`config.mk`:
```
export PLATFORM = asap7
export DESIGN_NAME = rgbw_sotp_multi_flat
export DESIGN_NICKNAME = d
export VERILOG_FILES = /design/src/rtl/rgbw_sotp_multi_pkg.sv /design/src/rtl/rgbw_sotp_multi_if.sv /design/src/rtl/rgbw_sotp_multi_lane_shifter.sv /design/src/rtl/rgbw_sotp_multi.sv /design/src/flat_wrapper.sv
export SDC_FILE = /design/constraint.sdc
export NUM_CORES = 1
export LEC_CHECK = 0
export ABC_CLOCK_PERIOD_IN_PS = 425
export BUFFER_PORTS_ARGS = -buffer_cell BUFx2_ASAP7_75t_R
export CORE_ASPECT_RATIO = 0.9
export CORE_UTILIZATION = 30
export CORNER = TC
export CTS_BUF_LIST = BUFx4_ASAP7_75t_R
export DETAILED_ROUTE_END_ITERATION = 8
export PLACE_DENSITY_LB_ADDON = 0.05
export SETUP_SLACK_MARGIN = 15.0
export SLEW_MARGIN = 0
export SYNTH_ARGS = -nofsm -noshare
export SYNTH_HDL_FRONTEND = slang
export SYNTH_SLANG_ARGS = --single-unit
```
`constraint.sdc`:
```
# times in ps, capacitances in fF
create_clock -name clk -period 425 [get_ports clk]
set_input_delay 21.25 -clock clk [delete_from_list [all_inputs] [get_ports clk]]
set_output_delay 21.25 -clock clk [all_outputs]
set_load 3 [all_outputs]
```
`src/rtl/rgbw_sotp_multi_pkg.sv`:
```
// Shared types and constants for the multi-lane RGBW serial transmitter:
// FSM encoding, LED word widths and default bit/latch timing.
package rgbw_sotp_pkg;

  typedef enum logic [1:0] {
    ST_IDLE  = 2'd0,
    ST_LOAD  = 2'd1,
    ST_SEND  = 2'd2,
    ST_LATCH = 2'd3
  } state_t;

  localparam int RGB_BITS  = 24;
  localparam int RGBW_BITS = 32;
  localparam int LANE_BITS = 32;

  localparam int DEF_T0H     = 2;
  localparam int DEF_T0L     = 6;
  localparam int DEF_T1H     = 4;
  localparam int DEF_T1L     = 4;
  localparam int DEF_STR_RST = 7800;

  // Index of the first (most significant) bit sent for the chosen word size.
  function automatic logic [4:0] first_bit(input logic rgbw);
    return rgbw ? 5'(RGBW_BITS - 1) : 5'(RGB_BITS - 1);
  endfunction

endpackage

```
`src/rtl/rgbw_sotp_multi_if.sv`:
```
// FIFO read-side handshake between async_fifo and the transmitter;
// the transmitter uses the master modport, the FIFO the slave modport.
interface rgbw_sotp_multi_if
  import rgbw_sotp_pkg::*;
#(
  parameter int NUM_CH = 2
);
  logic                          in_rd_fifo_empty;
  logic [NUM_CH*LANE_BITS-1:0]   in_rd_fifo_data;
  logic                          out_rd_fifo_en;

  modport master (input in_rd_fifo_empty, input in_rd_fifo_data, output out_rd_fifo_en);
  modport slave  (output in_rd_fifo_empty, output in_rd_fifo_data, input out_rd_fifo_en);
endinterface

```
`src/rtl/rgbw_sotp_multi_lane_shifter.sv`:
```
// One LED lane: MSB-aligned shift register plus registered serial output.
// Define SOTP_OUT_INVERT_EN to invert the output register (idle/latch level 1).
module rgbw_lane_shifter
  import rgbw_sotp_pkg::*;
#(
  parameter int T0H = DEF_T0H,
  parameter int T1H = DEF_T1H,
  parameter int TW  = 13
) (
  input  logic                 clk,
  input  logic                 rst,
  input  logic                 load,
  input  logic                 shift,
  input  logic                 mode,
  input  logic [LANE_BITS-1:0] data,
  input  logic                 active,
  input  logic [TW-1:0]        timer,
  output logic                 sig
);

  logic [LANE_BITS-1:0] shreg_reg, shreg_next;
  logic                 bit_next;
  logic                 high_next;
  logic                 sig_reg;

  // RGB words are left-aligned so the bit on the wire is always bit 31.
  always_comb begin
    shreg_next = shreg_reg;
    if (load) begin
      shreg_next = mode ? data : {data[RGB_BITS-1:0], {(LANE_BITS-RGB_BITS){1'b0}}};
    end else if (shift) begin
      shreg_next = shreg_reg << 1;
    end
    bit_next  = shreg_next[LANE_BITS-1];
    high_next = active && (timer < (bit_next ? TW'(T1H) : TW'(T0H)));
  end

  always_ff @(posedge clk or negedge rst) begin
    if (!rst) begin
      shreg_reg <= '0;
`ifdef SOTP_OUT_INVERT_EN
      sig_reg   <= 1'b1;
`else
      sig_reg   <= 1'b0;
`endif
    end else begin
      shreg_reg <= shreg_next;
`ifdef SOTP_OUT_INVERT_EN
      sig_reg   <= ~high_next;
`else
      sig_reg   <= high_next;
`endif
    end
  end

  assign sig = sig_reg;

endmodule

```
`src/rtl/rgbw_sotp_multi.sv`:
```
// Multi-lane SK6812-style transmitter: one FIFO word feeds NUM_CH lanes in
// lockstep. Optional output inversion via SOTP_OUT_INVERT_EN (in the lane shifter).
module rgbw_sotp_multi
  import rgbw_sotp_pkg::*;
#(
  parameter int NUM_CH         = 2,
  parameter int RGBW_T0H       = DEF_T0H,
  parameter int RGBW_T0L       = DEF_T0L,
  parameter int RGBW_T1H       = DEF_T1H,
  parameter int RGBW_T1L       = DEF_T1L,
  parameter int RGBW_STR_RST   = DEF_STR_RST,
  parameter int LEDS_PER_FRAME = 8,
  parameter int COUNTER_MAX    = 7800
) (
  input  logic                clk,
  input  logic                rst,
  input  logic                in_rgbw_mode,
  rgbw_sotp_multi_if.master   fifo,
  output logic [NUM_CH-1:0]   out_sig,
  output logic                out_busy,
  output logic                out_frame_done,
  output logic                out_underrun
);

  localparam int BIT_PERIOD = (RGBW_T0H + RGBW_T0L > RGBW_T1H + RGBW_T1L) ?
                              (RGBW_T0H + RGBW_T0L) : (RGBW_T1H + RGBW_T1L);
  localparam int TW = $clog2(COUNTER_MAX + 1);
  localparam int LW = $clog2(LEDS_PER_FRAME + 1);

  state_t         state_reg, state_next;
  logic [TW-1:0]  timer_reg, timer_next;
  logic [4:0]     bit_idx_reg, bit_idx_next;
  logic [LW-1:0]  led_reg, led_next;
  logic           mode_reg, mode_next;
  logic           fetch_reg, fetch_next;
  logic           underrun_reg, underrun_next;
  logic           rd_en, load, shift, prefetch_pt, active_next;

  assign prefetch_pt = (bit_idx_reg == 5'd0) && (led_reg != LW'(LEDS_PER_FRAME - 1));

  always_comb begin
    state_next    = state_reg;
    timer_next    = timer_reg;
    bit_idx_next  = bit_idx_reg;
    led_next      = led_reg;
    mode_next     = mode_reg;
    fetch_next    = fetch_reg;
    underrun_next = underrun_reg;
    rd_en         = 1'b0;
    load          = 1'b0;
    shift         = 1'b0;
    unique case (state_reg)
      ST_IDLE: begin
        led_next   = '0;
        timer_next = '0;
        if (!fifo.in_rd_fifo_empty) begin
          rd_en      = 1'b1;
          mode_next  = in_rgbw_mode;
          state_next = ST_LOAD;
        end
      end
      ST_LOAD: begin
        load         = 1'b1;
        bit_idx_next = first_bit(mode_reg);
        timer_next   = '0;
        fetch_next   = 1'b0;
        state_next   = ST_SEND;
      end
      ST_SEND: begin
        timer_next = timer_reg + 1'b1;
        // Prefetch one clock ahead so the next word lands on the last low clock.
        if (prefetch_pt && timer_reg == TW'(BIT_PERIOD - 2)) begin
          if (!fifo.in_rd_fifo_empty) begin
            rd_en      = 1'b1;
            fetch_next = 1'b1;
          end else begin
            underrun_next = 1'b1;
            fetch_next    = 1'b0;
          end
        end
        if (timer_reg == TW'(BIT_PERIOD - 1)) begin
          timer_next = '0;
          if (bit_idx_reg != 5'd0) begin
            bit_idx_next = bit_idx_reg - 1'b1;
            shift        = 1'b1;
          end else if (prefetch_pt && fetch_reg) begin
            load         = 1'b1;
            bit_idx_next = first_bit(mode_reg);
            led_next     = led_reg + 1'b1;
          end else begin
            state_next = ST_LATCH;
          end
        end
      end
      ST_LATCH: begin
        timer_next = timer_reg + 1'b1;
        if (timer_reg == TW'(RGBW_STR_RST - 1)) begin
          timer_next = '0;
          state_next = ST_IDLE;
        end
      end
      default: state_next = ST_IDLE;
    endcase
  end

  always_ff @(posedge clk or negedge rst) begin
    if (!rst) begin
      state_reg    <= ST_IDLE;
      timer_reg    <= '0;
      bit_idx_reg  <= '0;
      led_reg      <= '0;
      mode_reg     <= 1'b0;
      fetch_reg    <= 1'b0;
      underrun_reg <= 1'b0;
    end else begin
      state_reg    <= state_next;
      timer_reg    <= timer_next;
      bit_idx_reg  <= bit_idx_next;
      led_reg      <= led_next;
      mode_reg     <= mode_next;
      fetch_reg    <= fetch_next;
      underrun_reg <= underrun_next;
    end
  end

  assign active_next = (state_next == ST_SEND);

  genvar gi;
  generate
    for (gi = 0; gi < NUM_CH; gi++) begin : g_lane
      rgbw_lane_shifter #(
        .T0H (RGBW_T0H),
        .T1H (RGBW_T1H),
        .TW  (TW)
      ) u_lane (
        .clk    (clk),
        .rst    (rst),
        .load   (load),
        .shift  (shift),
        .mode   (mode_reg),
        .data   (fifo.in_rd_fifo_data[gi*LANE_BITS +: LANE_BITS]),
        .active (active_next),
        .timer  (timer_next),
        .sig    (out_sig[gi])
      );
    end
  endgenerate

  // The FIFO must never be read while reset is held, even with data waiting.
  assign fifo.out_rd_fifo_en = rd_en & rst;
  assign out_busy            = (state_reg != ST_IDLE);
  assign out_frame_done      = (state_reg == ST_LATCH) && (timer_reg == TW'(RGBW_STR_RST - 1));
  assign out_underrun        = underrun_reg;

endmodule
```
`src/flat_wrapper.sv`:
```
// flat-port wrapper written by rule: the top's interface ports become plain ports
module rgbw_sotp_multi_flat import rgbw_sotp_pkg::*;
#(
  parameter int NUM_CH         = 2,
  parameter int RGBW_T0H       = DEF_T0H,
  parameter int RGBW_T0L       = DEF_T0L,
  parameter int RGBW_T1H       = DEF_T1H,
  parameter int RGBW_T1L       = DEF_T1L,
  parameter int RGBW_STR_RST   = DEF_STR_RST,
  parameter int LEDS_PER_FRAME = 8,
  parameter int COUNTER_MAX    = 7800
)
  (clk, rst, in_rgbw_mode, out_sig, out_busy, out_frame_done, out_underrun, fifo_in_rd_fifo_empty, fifo_in_rd_fifo_data, fifo_out_rd_fifo_en);
  rgbw_sotp_multi_if #(.NUM_CH(NUM_CH)) fifo_i ();
  input  logic clk;
  input  logic rst;
  input  logic in_rgbw_mode;
  output logic [NUM_CH-1:0] out_sig;
  output logic out_busy;
  output logic out_frame_done;
  output logic out_underrun;
  input wire logic [$bits(fifo_i.in_rd_fifo_empty)-1:0] fifo_in_rd_fifo_empty;
  input wire logic [$bits(fifo_i.in_rd_fifo_data)-1:0] fifo_in_rd_fifo_data;
  output wire logic [$bits(fifo_i.out_rd_fifo_en)-1:0] fifo_out_rd_fifo_en;
  assign fifo_i.in_rd_fifo_empty = fifo_in_rd_fifo_empty;
  assign fifo_i.in_rd_fifo_data = fifo_in_rd_fifo_data;
  assign fifo_out_rd_fifo_en = fifo_i.out_rd_fifo_en;
  rgbw_sotp_multi #(.NUM_CH(NUM_CH), .RGBW_T0H(RGBW_T0H), .RGBW_T0L(RGBW_T0L), .RGBW_T1H(RGBW_T1H), .RGBW_T1L(RGBW_T1L), .RGBW_STR_RST(RGBW_STR_RST), .LEDS_PER_FRAME(LEDS_PER_FRAME), .COUNTER_MAX(COUNTER_MAX)) u_core (.clk(clk), .rst(rst), .in_rgbw_mode(in_rgbw_mode), .fifo(fifo_i), .out_sig(out_sig), .out_busy(out_busy), .out_frame_done(out_frame_done), .out_underrun(out_underrun));
endmodule
```
==> results.md, run 1 <==
* Ys Warns at 1
* Compound-Gate Fraction of Synth Area at 28.0%
* Clk buf depth at 2
* Row count at 56
* Largest family of logic cells by synthesized area: compound AO/OA/AOI/OAI gates
* M3 WL post-DR at 863 um
* Adder-Cell Fraction of Synth Area at 0%
* Critical Path RT at 404 ps
* Critical Path Fanout Max at 7
* Final period demand of the worst path at 379 ps
* Vias in the first global route at 5601
* Critical Path Slowest Stage Cell: DFFASRHQNx1
* Commonest non-fill, non-tap cell in the layout: BUFx2
* Peak VDD IR at 0.00262 V
* GRT Overall Usage at 7.20%
* Layout Nets at 822
* DP Wirelength at 1340 um
* Die height at 17.4 um
* Critical path class: reg -> out
* CP startpoint kind: flop
* I/O pin count at 74
* Fin. Hold Viols at 0
* Status: complete, no violations
* CTS root buffer: BUFx4
* Clk sinks at 93
* Core Area at 257 um2
* Simple-gate share of the synthesized area at 16.9%
* Final wirelength at 1950 um
* Vias per cell at 6.76
* Relative slew margins at 39.7%
* Final total power at 974 uW
* Share of cells above drive strength 1 at 31.8%
* Largest stage delay, worst path at 94 ps
* Largest net degree at the start of global routing at 55
* DRC viols at 0
* Final Cycle Share at 89.1%
* Area growth, synth to finish at 19.0%
* RSZ-0062 raised after global routing: no
* First-pass GRT wire length at 3020 um
* Mapped cell area at 78.7 um2
* Clock latency on the worst-skew pair at 68 ps
* Register area share after synthesis at 44.8%
* GR Overflow Total at 0
* Hold slack at 4.87 ps
* Cells after Synth at 562
* Max-capacitance violation count at 0
* M4 wire length at 120 um
* Worst-Margin Slew at 193 ps
* Antenna cell count at 0
* H-Tree Depth at 3
* Max FFs per register at 64
* Synth Register Bits at 93
* DR vias at 5884
* CP Cell Sequence: OR3x1, OR4x1, OR4x1, NOR2x1, BUFx2
* # fillers at 1331
* Worst min path class: in -> reg
* TritonCTS clock tree: built
* Die area at 331 um2
* WL M2 at 925 um
* FMAX at 2640 MHz
* Final clock skew at 5.20 ps
* Commonest non-fill, non-tap cells in the layout: BUFx2 (121), AO21x1 (115), DFFASRHQNx1 (93), TIEHIx1 (93), INVx1 (74)
* XOR/XNOR Fraction of Synth Area at 1.63%
* Avg Cell Area, Syn at 0.140 um2
* ANT nets after route at 0
* Initial Util at 30.6%
* Pwr Density at 10400 nW/um2
* Post-CTS Setup Inserts at 0
* Arrival @ worst endpoint at 357 ps
* Port buffer count at 73
* DR WL/cell at 2.24 um
* Design area at 93.6 um2
* DR iter-0 viols at 181
* Fin util at 36.4%
* Fin. max-slew vios at 0
* Unique masters post-synth at 38
* CP endpoint kind: output pin
* Leakage at 64.6 nW
* Final setup violation count at 0
* Routability Congestion at 0.545
* Cell mode on critical path: OR4x1
* Drt pass-1 iters at 4
* Clock transition at path regs at 30 ps
* Post-cts sizing count at 0
* Die W at 19.1 um
* Placed cell area at 88.5 um2
* TNS Setup at 0 ps
* CTS buffer count at 9
repair_timing:
item,CTS,global route
setup endpoints to repair,0,0
hold buffers,43,6
endpoints found under the hold margin,77,12
worst paths after layout:
check	slack (ps)	cells after the start	to	startpoint
min	5	4	u_core.g_lane[0].u_lane.shreg_reg[0]$_DFFE_PN0P_	fifo_in_rd_fifo_data[0]
min reg2reg	53	1	u_core.led_reg[3]$_DFFE_PN0P_	u_core.led_reg[3]$_DFFE_PN0P_
max	46	5	out_frame_done	u_core.timer_reg[1]$_DFF_PN0_
min in group asynchronous	17	5	u_core.g_lane[1].u_lane.shreg_reg[10]$_DFFE_PN0P_	rst
max in group asynchronous	295	6	u_core.mode_reg$_DFFE_PN0P_	rst
max reg2reg	53	6	u_core.bit_idx_reg[3]$_DFFE_PN0P_	u_core.timer_reg[1]$_DFF_PN0_
cells in the mapped netlist (all sizes together):
library cell / instances / area [um2]
TIEHI: 1 / 0.0437
AND4: 5 / 0.510
NOR3: 4 / 0.773
AO31: 2 / 0.467
NAND3: 1 / 0.160
AOI211: 1 / 0.175
OR5: 3 / 0.350
AO221: 5 / 0.729
NOR2: 14 / 1.28
AND5: 4 / 0.467
OR4: 6 / 0.612
DFFASRHQN: 93 / 35.3
INV: 75 / 3.28
OR2: 4 / 0.350
OAI21: 5 / 0.583
AO222: 2 / 0.350
XNOR2: 2 / 0.321
OR3: 13 / 1.14
AOI22: 1 / 0.146
AO21: 116 / 10.2
BUF: 40 / 3.50
AND2: 60 / 5.25
AOI21: 3 / 0.350
AO22: 44 / 5.77
OA211: 7 / 0.816
NAND2: 13 / 1.14
OA21: 7 / 0.714
AND3: 13 / 1.27
XOR2: 6 / 0.962
OAI22: 12 / 1.75
critical path: cells and delay by family, from the launching register on:
kind,cells,cell delay (ps)
simple gates,4,166
flops,1,94
buf+inv,1,29
logic make-up after synthesis:
group | Yosys count
other | 1
xor gates and xnor gates | 8
and+or+nand+nor | 140
DFF | 93
AOI/OAI and AO/OA | 205
buffers and inverters | 115
where the power goes:
| part | switching (mW) | internal [mW] | total (mW) |
|---|---|---|---|
| sequential | 0.0642 | 0.347 | 0.411 |
| clock | 0.0976 | 0.0468 | 0.144 |
| combinational | 0.214 | 0.204 | 0.419 |
| total | 0.376 | 0.598 | 0.974 |
metal layers:
metal | up-vias | global-route usage, % | share of wire (%)
M1 | 2225 | - | -
M2 | 3388 | 18.9 | 47
M3 | 231 | 13.1 | 44
M7 | - | 0 | 0
M4 | 40 | 1.76 | 6.2
M5 | 0 | 1.63 | 2.1
M6 | 0 | 0 | 0
area by class of cell:
| type | instances | area (um2) | share of cell area (%) |
|---|---|---|---|
| clock buffers | 9 | 0.919 | 0.981 |
| clock inverters | 7 | 0.612 | 0.654 |
| inverters | 75 | 3.30 | 3.52 |
| multi-input cells | 353 | 36.6 | 39.1 |
| flip-flops and latches | 93 | 35.3 | 37.6 |
| well taps | 112 | 3.27 | 3.49 |
| tie cells | 93 | 4.07 | 4.34 |
| repair buffers | 129 | 9.64 | 10.3 |
metrics by stage:
step	std cells	worst slack, ps
floorplan	654	100
global placement	806	65.6
detailed placement	806	60.4
CTS	865	43.3
global route	871	31.3
finish	871	46.4
Power figures use the tool's default switching activity.
==> inputs of run 2 (changes only) <==
Settings changed: RECOVER_POWER set to 25.
==> run 2 against run 1 <==
  * Sequential share of layout area is essentially flat
  * Combinational power is essentially flat
  * Die area is the same
  * Cell count is the same
  * Clock power is essentially flat
  * Via count is essentially flat
  * Highest routed layer unchanged
==> results.md, run 2 (synthesis results as in run 1) <==
* Clk buf depth at 2 (unchanged)
* # fillers at 1332 (+0.075%)
* GR Overflow Total at 0 (unchanged)
* ANT nets after route at 0 (unchanged)
* DP Wirelength at 1340 um (unchanged)
* Critical Path Slowest Stage Cell: DFFASRHQNx1
* Arrival @ worst endpoint at 357 ps (about the same)
* Largest stage delay, worst path at 94 ps (about the same)
* Die area at 331 um2 (unchanged)
* H-Tree Depth at 3 (unchanged)
* Reg2reg start: u_core.timer_reg[1]$_DFF_PN0_
* CTS buffer count at 9 (unchanged)
* TritonCTS clock tree: built
* CP Cell Sequence: OR3x1, OR4x1, OR4x1, NOR2x1, BUFx2
* Layout Nets at 822 (unchanged)
* Die height at 17.4 um (unchanged)
* Clock transition at path regs at 30 ps (about the same)
* DR vias at 5886 (+0.034%)
* GRT Overall Usage at 7.20% (unchanged)
* Initial Util at 30.6% (unchanged)
* Hold slack at 4.87 ps (unchanged)
* DR WL/cell at 2.24 um (about the same)
* Worst-Margin Slew at 193 ps (unchanged)
* Die W at 19.1 um (unchanged)
* DRC viols at 0 (unchanged)
* Critical Path RT at 404 ps (about the same)
* Design area at 93.6 um2 (about the same)
* M4 wire length at 120 um (unchanged)
* Core Area at 257 um2 (unchanged)
* Clock latency on the worst-skew pair at 68 ps (about the same)
* Critical path class: reg -> out
* M3 WL post-DR at 863 um (unchanged)
* Worst hold path endpoint: u_core.g_lane[0].u_lane.shreg_reg[0]$_DFFE_PN0P_
* Vias in the first global route at 5601 (unchanged)
* Worst min path class: in -> reg
* Commonest non-fill, non-tap cell in the layout: BUFx2
* TNS Setup at 0 ps (unchanged)
* RSZ-0062 raised after global routing: no
* Area growth, synth to finish at 19.0% (about the same)
* CP startpoint kind: flop
* Port buffer count at 73 (unchanged)
* Antenna cell count at 0 (unchanged)
* Critical Path Fanout Max at 7 (unchanged)
* Max-capacitance violation count at 0 (unchanged)
* Share of cells above drive strength 1 at 31.8% (unchanged)
* Relative slew margins at 39.7% (unchanged)
* WL M2 at 925 um (unchanged)
* Critical R2R Capture: u_core.bit_idx_reg[3]$_DFFE_PN0P_
* Pwr Density at 10400 nW/um2 (about the same)
* Routability Congestion at 0.545 (unchanged)
* Commonest non-fill, non-tap cells in the layout: BUFx2 (123), AO21x1 (115), DFFASRHQNx1 (93), TIEHIx1 (93), INVx1 (74)
* Cell mode on critical path: OR4x1
* CTS root buffer: BUFx4
* Final setup violation count at 0 (unchanged)
* CP endpoint kind: output pin
* Storage cell area at 35.3 um2 (unchanged)
* Final period demand of the worst path at 379 ps (unchanged)
* Leakage at 64.5 nW (-0.11%)
* Row count at 56 (unchanged)
* Status: complete, no violations
* Multi-input logic area at 36.6 um2 (unchanged)
* Max FFs per register at 64 (unchanged)
* Final wirelength at 1950 um (about the same)
* Hold Crit Start: fifo_in_rd_fifo_data[0]
* Final Cycle Share at 89.1% (unchanged)
* DR iter-0 viols at 181 (unchanged)
* Fin. max-slew vios at 0 (unchanged)
* Post-cts sizing count at 0 (unchanged)
* FMAX at 2640 MHz (unchanged)
* Fin. Hold Viols at 0 (unchanged)
* Vias per cell at 6.76 (about the same)
* Peak VDD IR at 0.00262 V (about the same)
* I/O pin count at 74 (unchanged)
* WHS Path Cells at 4 (unchanged)
* Reg2reg path depth at 6 (unchanged)
* First-pass GRT wire length at 3020 um (unchanged)
* Clk sinks at 93 (unchanged)
* Drt pass-1 iters at 4 (unchanged)
* Placed cell area at 88.5 um2 (unchanged)
* Reg-to-reg slack, setup at 53 ps (about the same)
* Final total power at 974 uW (about the same)
* Final clock skew at 5.20 ps (unchanged)
* Largest net degree at the start of global routing at 55 (unchanged)
## run 2: cell count changes in the layout (fill, tap and decap cells not counted)
cell,change
BUFx2,+2
BUFx3,-2
## run 2: per-stage QoR
stage,instances,utilization (%),setup WS (ps)
4_1_cts,865,36.2,43.3
5_1_grt,871,36.4,31.3
3_3_place_gp,806,34.4,65.6
6_report,871,36.4,46.4
2_1_floorplan,654,-,100
3_5_place_dp,806,34.4,60.4
## run 2: worst max path at each step
stage	depth (start not counted)	slack, ps	startpoint	end
CTS	5	43	u_core.timer_reg[1]$_DFF_PN0_	out_frame_done
floorplan	8	100	u_core.state_reg[1]$_DFF_PN0_	u_core.bit_idx_reg[1]$_DFFE_PN0P_
global route	5	31	u_core.timer_reg[1]$_DFF_PN0_	out_frame_done
detailed placement	6	60	u_core.timer_reg[1]$_DFF_PN0_	u_core.g_lane[0].u_lane.shreg_reg[6]$_DFFE_PN0P_
global placement	6	66	u_core.timer_reg[4]$_DFF_PN0_	u_core.g_lane[0].u_lane.shreg_reg[7]$_DFFE_PN0P_
finish	5	46	u_core.timer_reg[1]$_DFF_PN0_	out_frame_done
## run 2: worst max-delay path: cells and delay by family (launching register included)
kind | cells | cell delay (ps)
buffers and inverters | 1 | 29
DFF | 1 | 94
and+or+nand+nor | 4 | 166
## run 2: per-layer routing
| layer | up-vias | share of wire [%] | GRT usage (%) |
|---|---|---|---|
| M2 | 3390 | 47 | 18.9 |
| M4 | 40 | 6.2 | 1.76 |
| M3 | 231 | 44 | 13.1 |
| M6 | 0 | 0 | 0 |
| M7 | - | 0 | 0 |
| M5 | 0 | 2.1 | 1.63 |
| M1 | 2225 | - | - |
## run 2: what timing repair did
item	4_1_cts	5_1_grt
endpoints found under the setup margin	0	0
endpoints found under the hold margin	77	12
setup buffers	0	0
hold buffers	43	6
## run 2: report_power, final
| part | switching (mW) | leakage [nW] | internal (mW) |
|---|---|---|---|
| clock | 0.0976 | 1.79 | 0.0468 |
| sequential | 0.0642 | 14.4 | 0.347 |
| combinational | 0.214 | 48.3 | 0.204 |
## run 2: layout make-up
type                    count  share of cell area (%)
multi-input cells         353                    39.1
flip-flops and latches     93                    37.7
repair buffers            129                    10.3
tie cells                  93                    4.35
inverters                  75                    3.52
well taps                 112                    3.49
clock buffers               9                   0.981
clock inverters             7                   0.654
==> inputs of run 3 (changes only) <==
Settings changed: HOLD_SLACK_MARGIN set to 10.0.
==> run 3 against run 2 <==
  * Cell count is 6.4% higher
  * Wire length is 3.0% higher
  * Global-route usage is 0.25 points higher
  * Critical endpoint unchanged
==> results.md, run 3 (synthesis results as in run 1) <==
* Leakage at 68.9 nW (+6.7%)
* Relative slew margins at 22.2% (-17 points)
* Critical path class: reg -> out
* Multi-input logic area at 36.6 um2 (unchanged)
* Largest net degree at the start of global routing at 55 (unchanged)
* I/O pin count at 74 (unchanged)
* Largest stage delay, worst path at 94 ps (about the same)
* Hold slack at 15.4 ps (+10.5 ps)
* Area growth, synth to finish at 24.2%
* Row count at 56 (unchanged)
* Vias per cell at 6.65 (-1.7%)
* Antenna cell count at 0 (unchanged)
* Fin. max-slew vios at 0 (unchanged)
* DR iter-0 viols at 164 (-9.4%)
* Critical Path Slowest Stage Cell: DFFASRHQNx1
* Die area at 331 um2 (unchanged)
* Critical Path RT at 404 ps (about the same)
* Arrival @ worst endpoint at 359 ps (about the same)
* DR vias at 6160 (+4.7%)
* Cell mode on critical path: OR4x1
* Peak VDD IR at 0.00265 V (+1.3%)
* CP endpoint kind: output pin
* Worst-Margin Slew at 249 ps (+55.8 ps)
* Routability Congestion at 0.545 (unchanged)
* Fin. Hold Viols at 0 (unchanged)
* Non-Filler Instances at 927 (+6.4%)
* Vias in the first global route at 5953 (+6.3%)
* Post-CTS Setup Inserts at 0 (unchanged)
* H-Tree Depth at 3 (unchanged)
* DR WL/cell at 2.17 um (-3.2%)
* Commonest non-fill, non-tap cells in the layout: BUFx2 (179), AO21x1 (115), DFFASRHQNx1 (93), TIEHIx1 (93), INVx1 (74)
* WP buf/inv at 1 (unchanged)
* Die W at 19.1 um (unchanged)
* CTS buffer count at 9 (unchanged)
* Reg2reg start: u_core.timer_reg[1]$_DFF_PN0_
* Final Cycle Share at 89.4% (+0.34 points)
* Worst hold path endpoint: u_core.g_lane[0].u_lane.shreg_reg[30]$_DFFE_PN0P_
* Critical R2R Capture: u_core.bit_idx_reg[3]$_DFFE_PN0P_
* Reg2reg path depth at 6 (unchanged)
* Final wirelength at 2010 um (+3.0%)
* Commonest non-fill, non-tap cell in the layout: BUFx2
* Initial Util at 30.6% (unchanged)
* Port buffer count at 73 (unchanged)
* RSZ-0062 raised after global routing: no
* ANT nets after route at 0 (unchanged)
* Final clock skew at 5.55 ps (+0.349 ps)
* M3 WL post-DR at 912 um (+5.7%)
* Final period demand of the worst path at 380 ps (+1.43 ps)
* Reg-to-reg slack, setup at 52 ps (about the same)
* Clk buf depth at 2 (unchanged)
* Max FFs per register at 64 (unchanged)
* First-pass GRT wire length at 3130 um (+3.9%)
* Share of cells above drive strength 1 at 36.4% (+4.7 points)
* Clk sinks at 93 (unchanged)
* TNS Setup at 0 ps (unchanged)
* FMAX at 2630 MHz (-0.38%)
* Slack of the critical path at 45.0 ps (-1.43 ps)
* Worst min path class: in -> reg
* Pwr Density at 10200 nW/um2 (-1.8%)
* Layout Nets at 878 (+6.8%)
* Clock latency on the worst-skew pair at 68 ps (about the same)
* Status: complete, no violations
* WHS Path Cells at 4 (unchanged)
* Drt pass-1 iters at 4 (unchanged)
* Storage cell area at 35.3 um2 (unchanged)
* M4 wire length at 121 um (+0.83%)
* GR Overflow Total at 0 (unchanged)
* DRC viols at 0 (unchanged)
* TritonCTS clock tree: built
* GRT Overall Usage at 7.45% (+0.25 points)
* Critical path depth at 5 (unchanged)
* Final setup violation count at 0 (unchanged)
* CP Cell Sequence: OR3x1, OR4x1, OR4x1, NOR2x1, BUFx2
* DP Cell Count at 806 (unchanged)
* Die height at 17.4 um (unchanged)
* # fillers at 1352 (+1.5%)
* Post-place setup slack at 60.4 ps (unchanged)
* CP startpoint kind: flop
* Max-capacitance violation count at 0 (unchanged)
* Hold Crit Start: fifo_in_rd_fifo_data[30]
* Clock transition at path regs at 30 ps (about the same)
* Critical Path Fanout Max at 7 (unchanged)
* CTS root buffer: BUFx4
* DP Wirelength at 1340 um (unchanged)
* Core Area at 257 um2 (unchanged)
* Delay-heaviest family, CP: simple AND/OR/NAND/NOR gates
* WL M2 at 936 um (+1.2%)
run 3: worst min-delay path, cell delays in order:
cell,delay [ps]
BUFx2,15
BUFx2,17
AO21x1,21
AO221x1,24
run 3: worst max-delay path by stage:
stage                                  startpoint                                                to  slack (ps)
global placement    u_core.timer_reg[4]$_DFF_PN0_  u_core.g_lane[0].u_lane.shreg_reg[7]$_DFFE_PN0P_          66
finish              u_core.timer_reg[1]$_DFF_PN0_                                    out_frame_done          45
CTS                 u_core.timer_reg[1]$_DFF_PN0_                                    out_frame_done          43
detailed placement  u_core.timer_reg[1]$_DFF_PN0_  u_core.g_lane[0].u_lane.shreg_reg[6]$_DFFE_PN0P_          60
global route        u_core.timer_reg[1]$_DFF_PN0_                                    out_frame_done          31
floorplan           u_core.state_reg[1]$_DFF_PN0_                 u_core.bit_idx_reg[1]$_DFFE_PN0P_         100
run 3: where the power goes:
| part | internal, mW | switching, mW |
|---|---|---|
| Clock | 0.0468 | 0.0979 |
| Combinational | 0.221 | 0.221 |
| Sequential | 0.347 | 0.0642 |
| Total | 0.615 | 0.383 |
run 3: timing repair:
item | in CTS | in global routing
hold endpoints to repair | 119 | 0
resized for setup | 0 | 0
hold buffers | 105 | 0
run 3: per-stage QoR:
stage	total power, mW	utilization [%]	cell area, um2
detailed placement	0.832	34.4	88.5
global placement	0.830	34.4	88.5
finish	0.998	38.0	97.7
CTS	1.01	38.0	97.7
global route	1.04	38.0	97.7
floorplan	0.785	-	82.7
run 3: cell type report:
class	instances	share of cell area [%]
inverter	75	3.37
clock inverter	7	0.627
timing repair buffer	185	14.0
clock buffer	9	0.940
tie	93	4.16
tap	112	3.34
sequential	93	36.1
multi-input combinational	353	37.5
run 3: per-layer routing:
layer	vias to the layer above	share of wire, %	GRT usage, %
M1	2337	-	-
M2	3538	47	19.1
M3	247	45	14.0
M4	38	6.0	1.74
M5	0	1.9	1.55
M6	0	0	0
M7	-	0	0
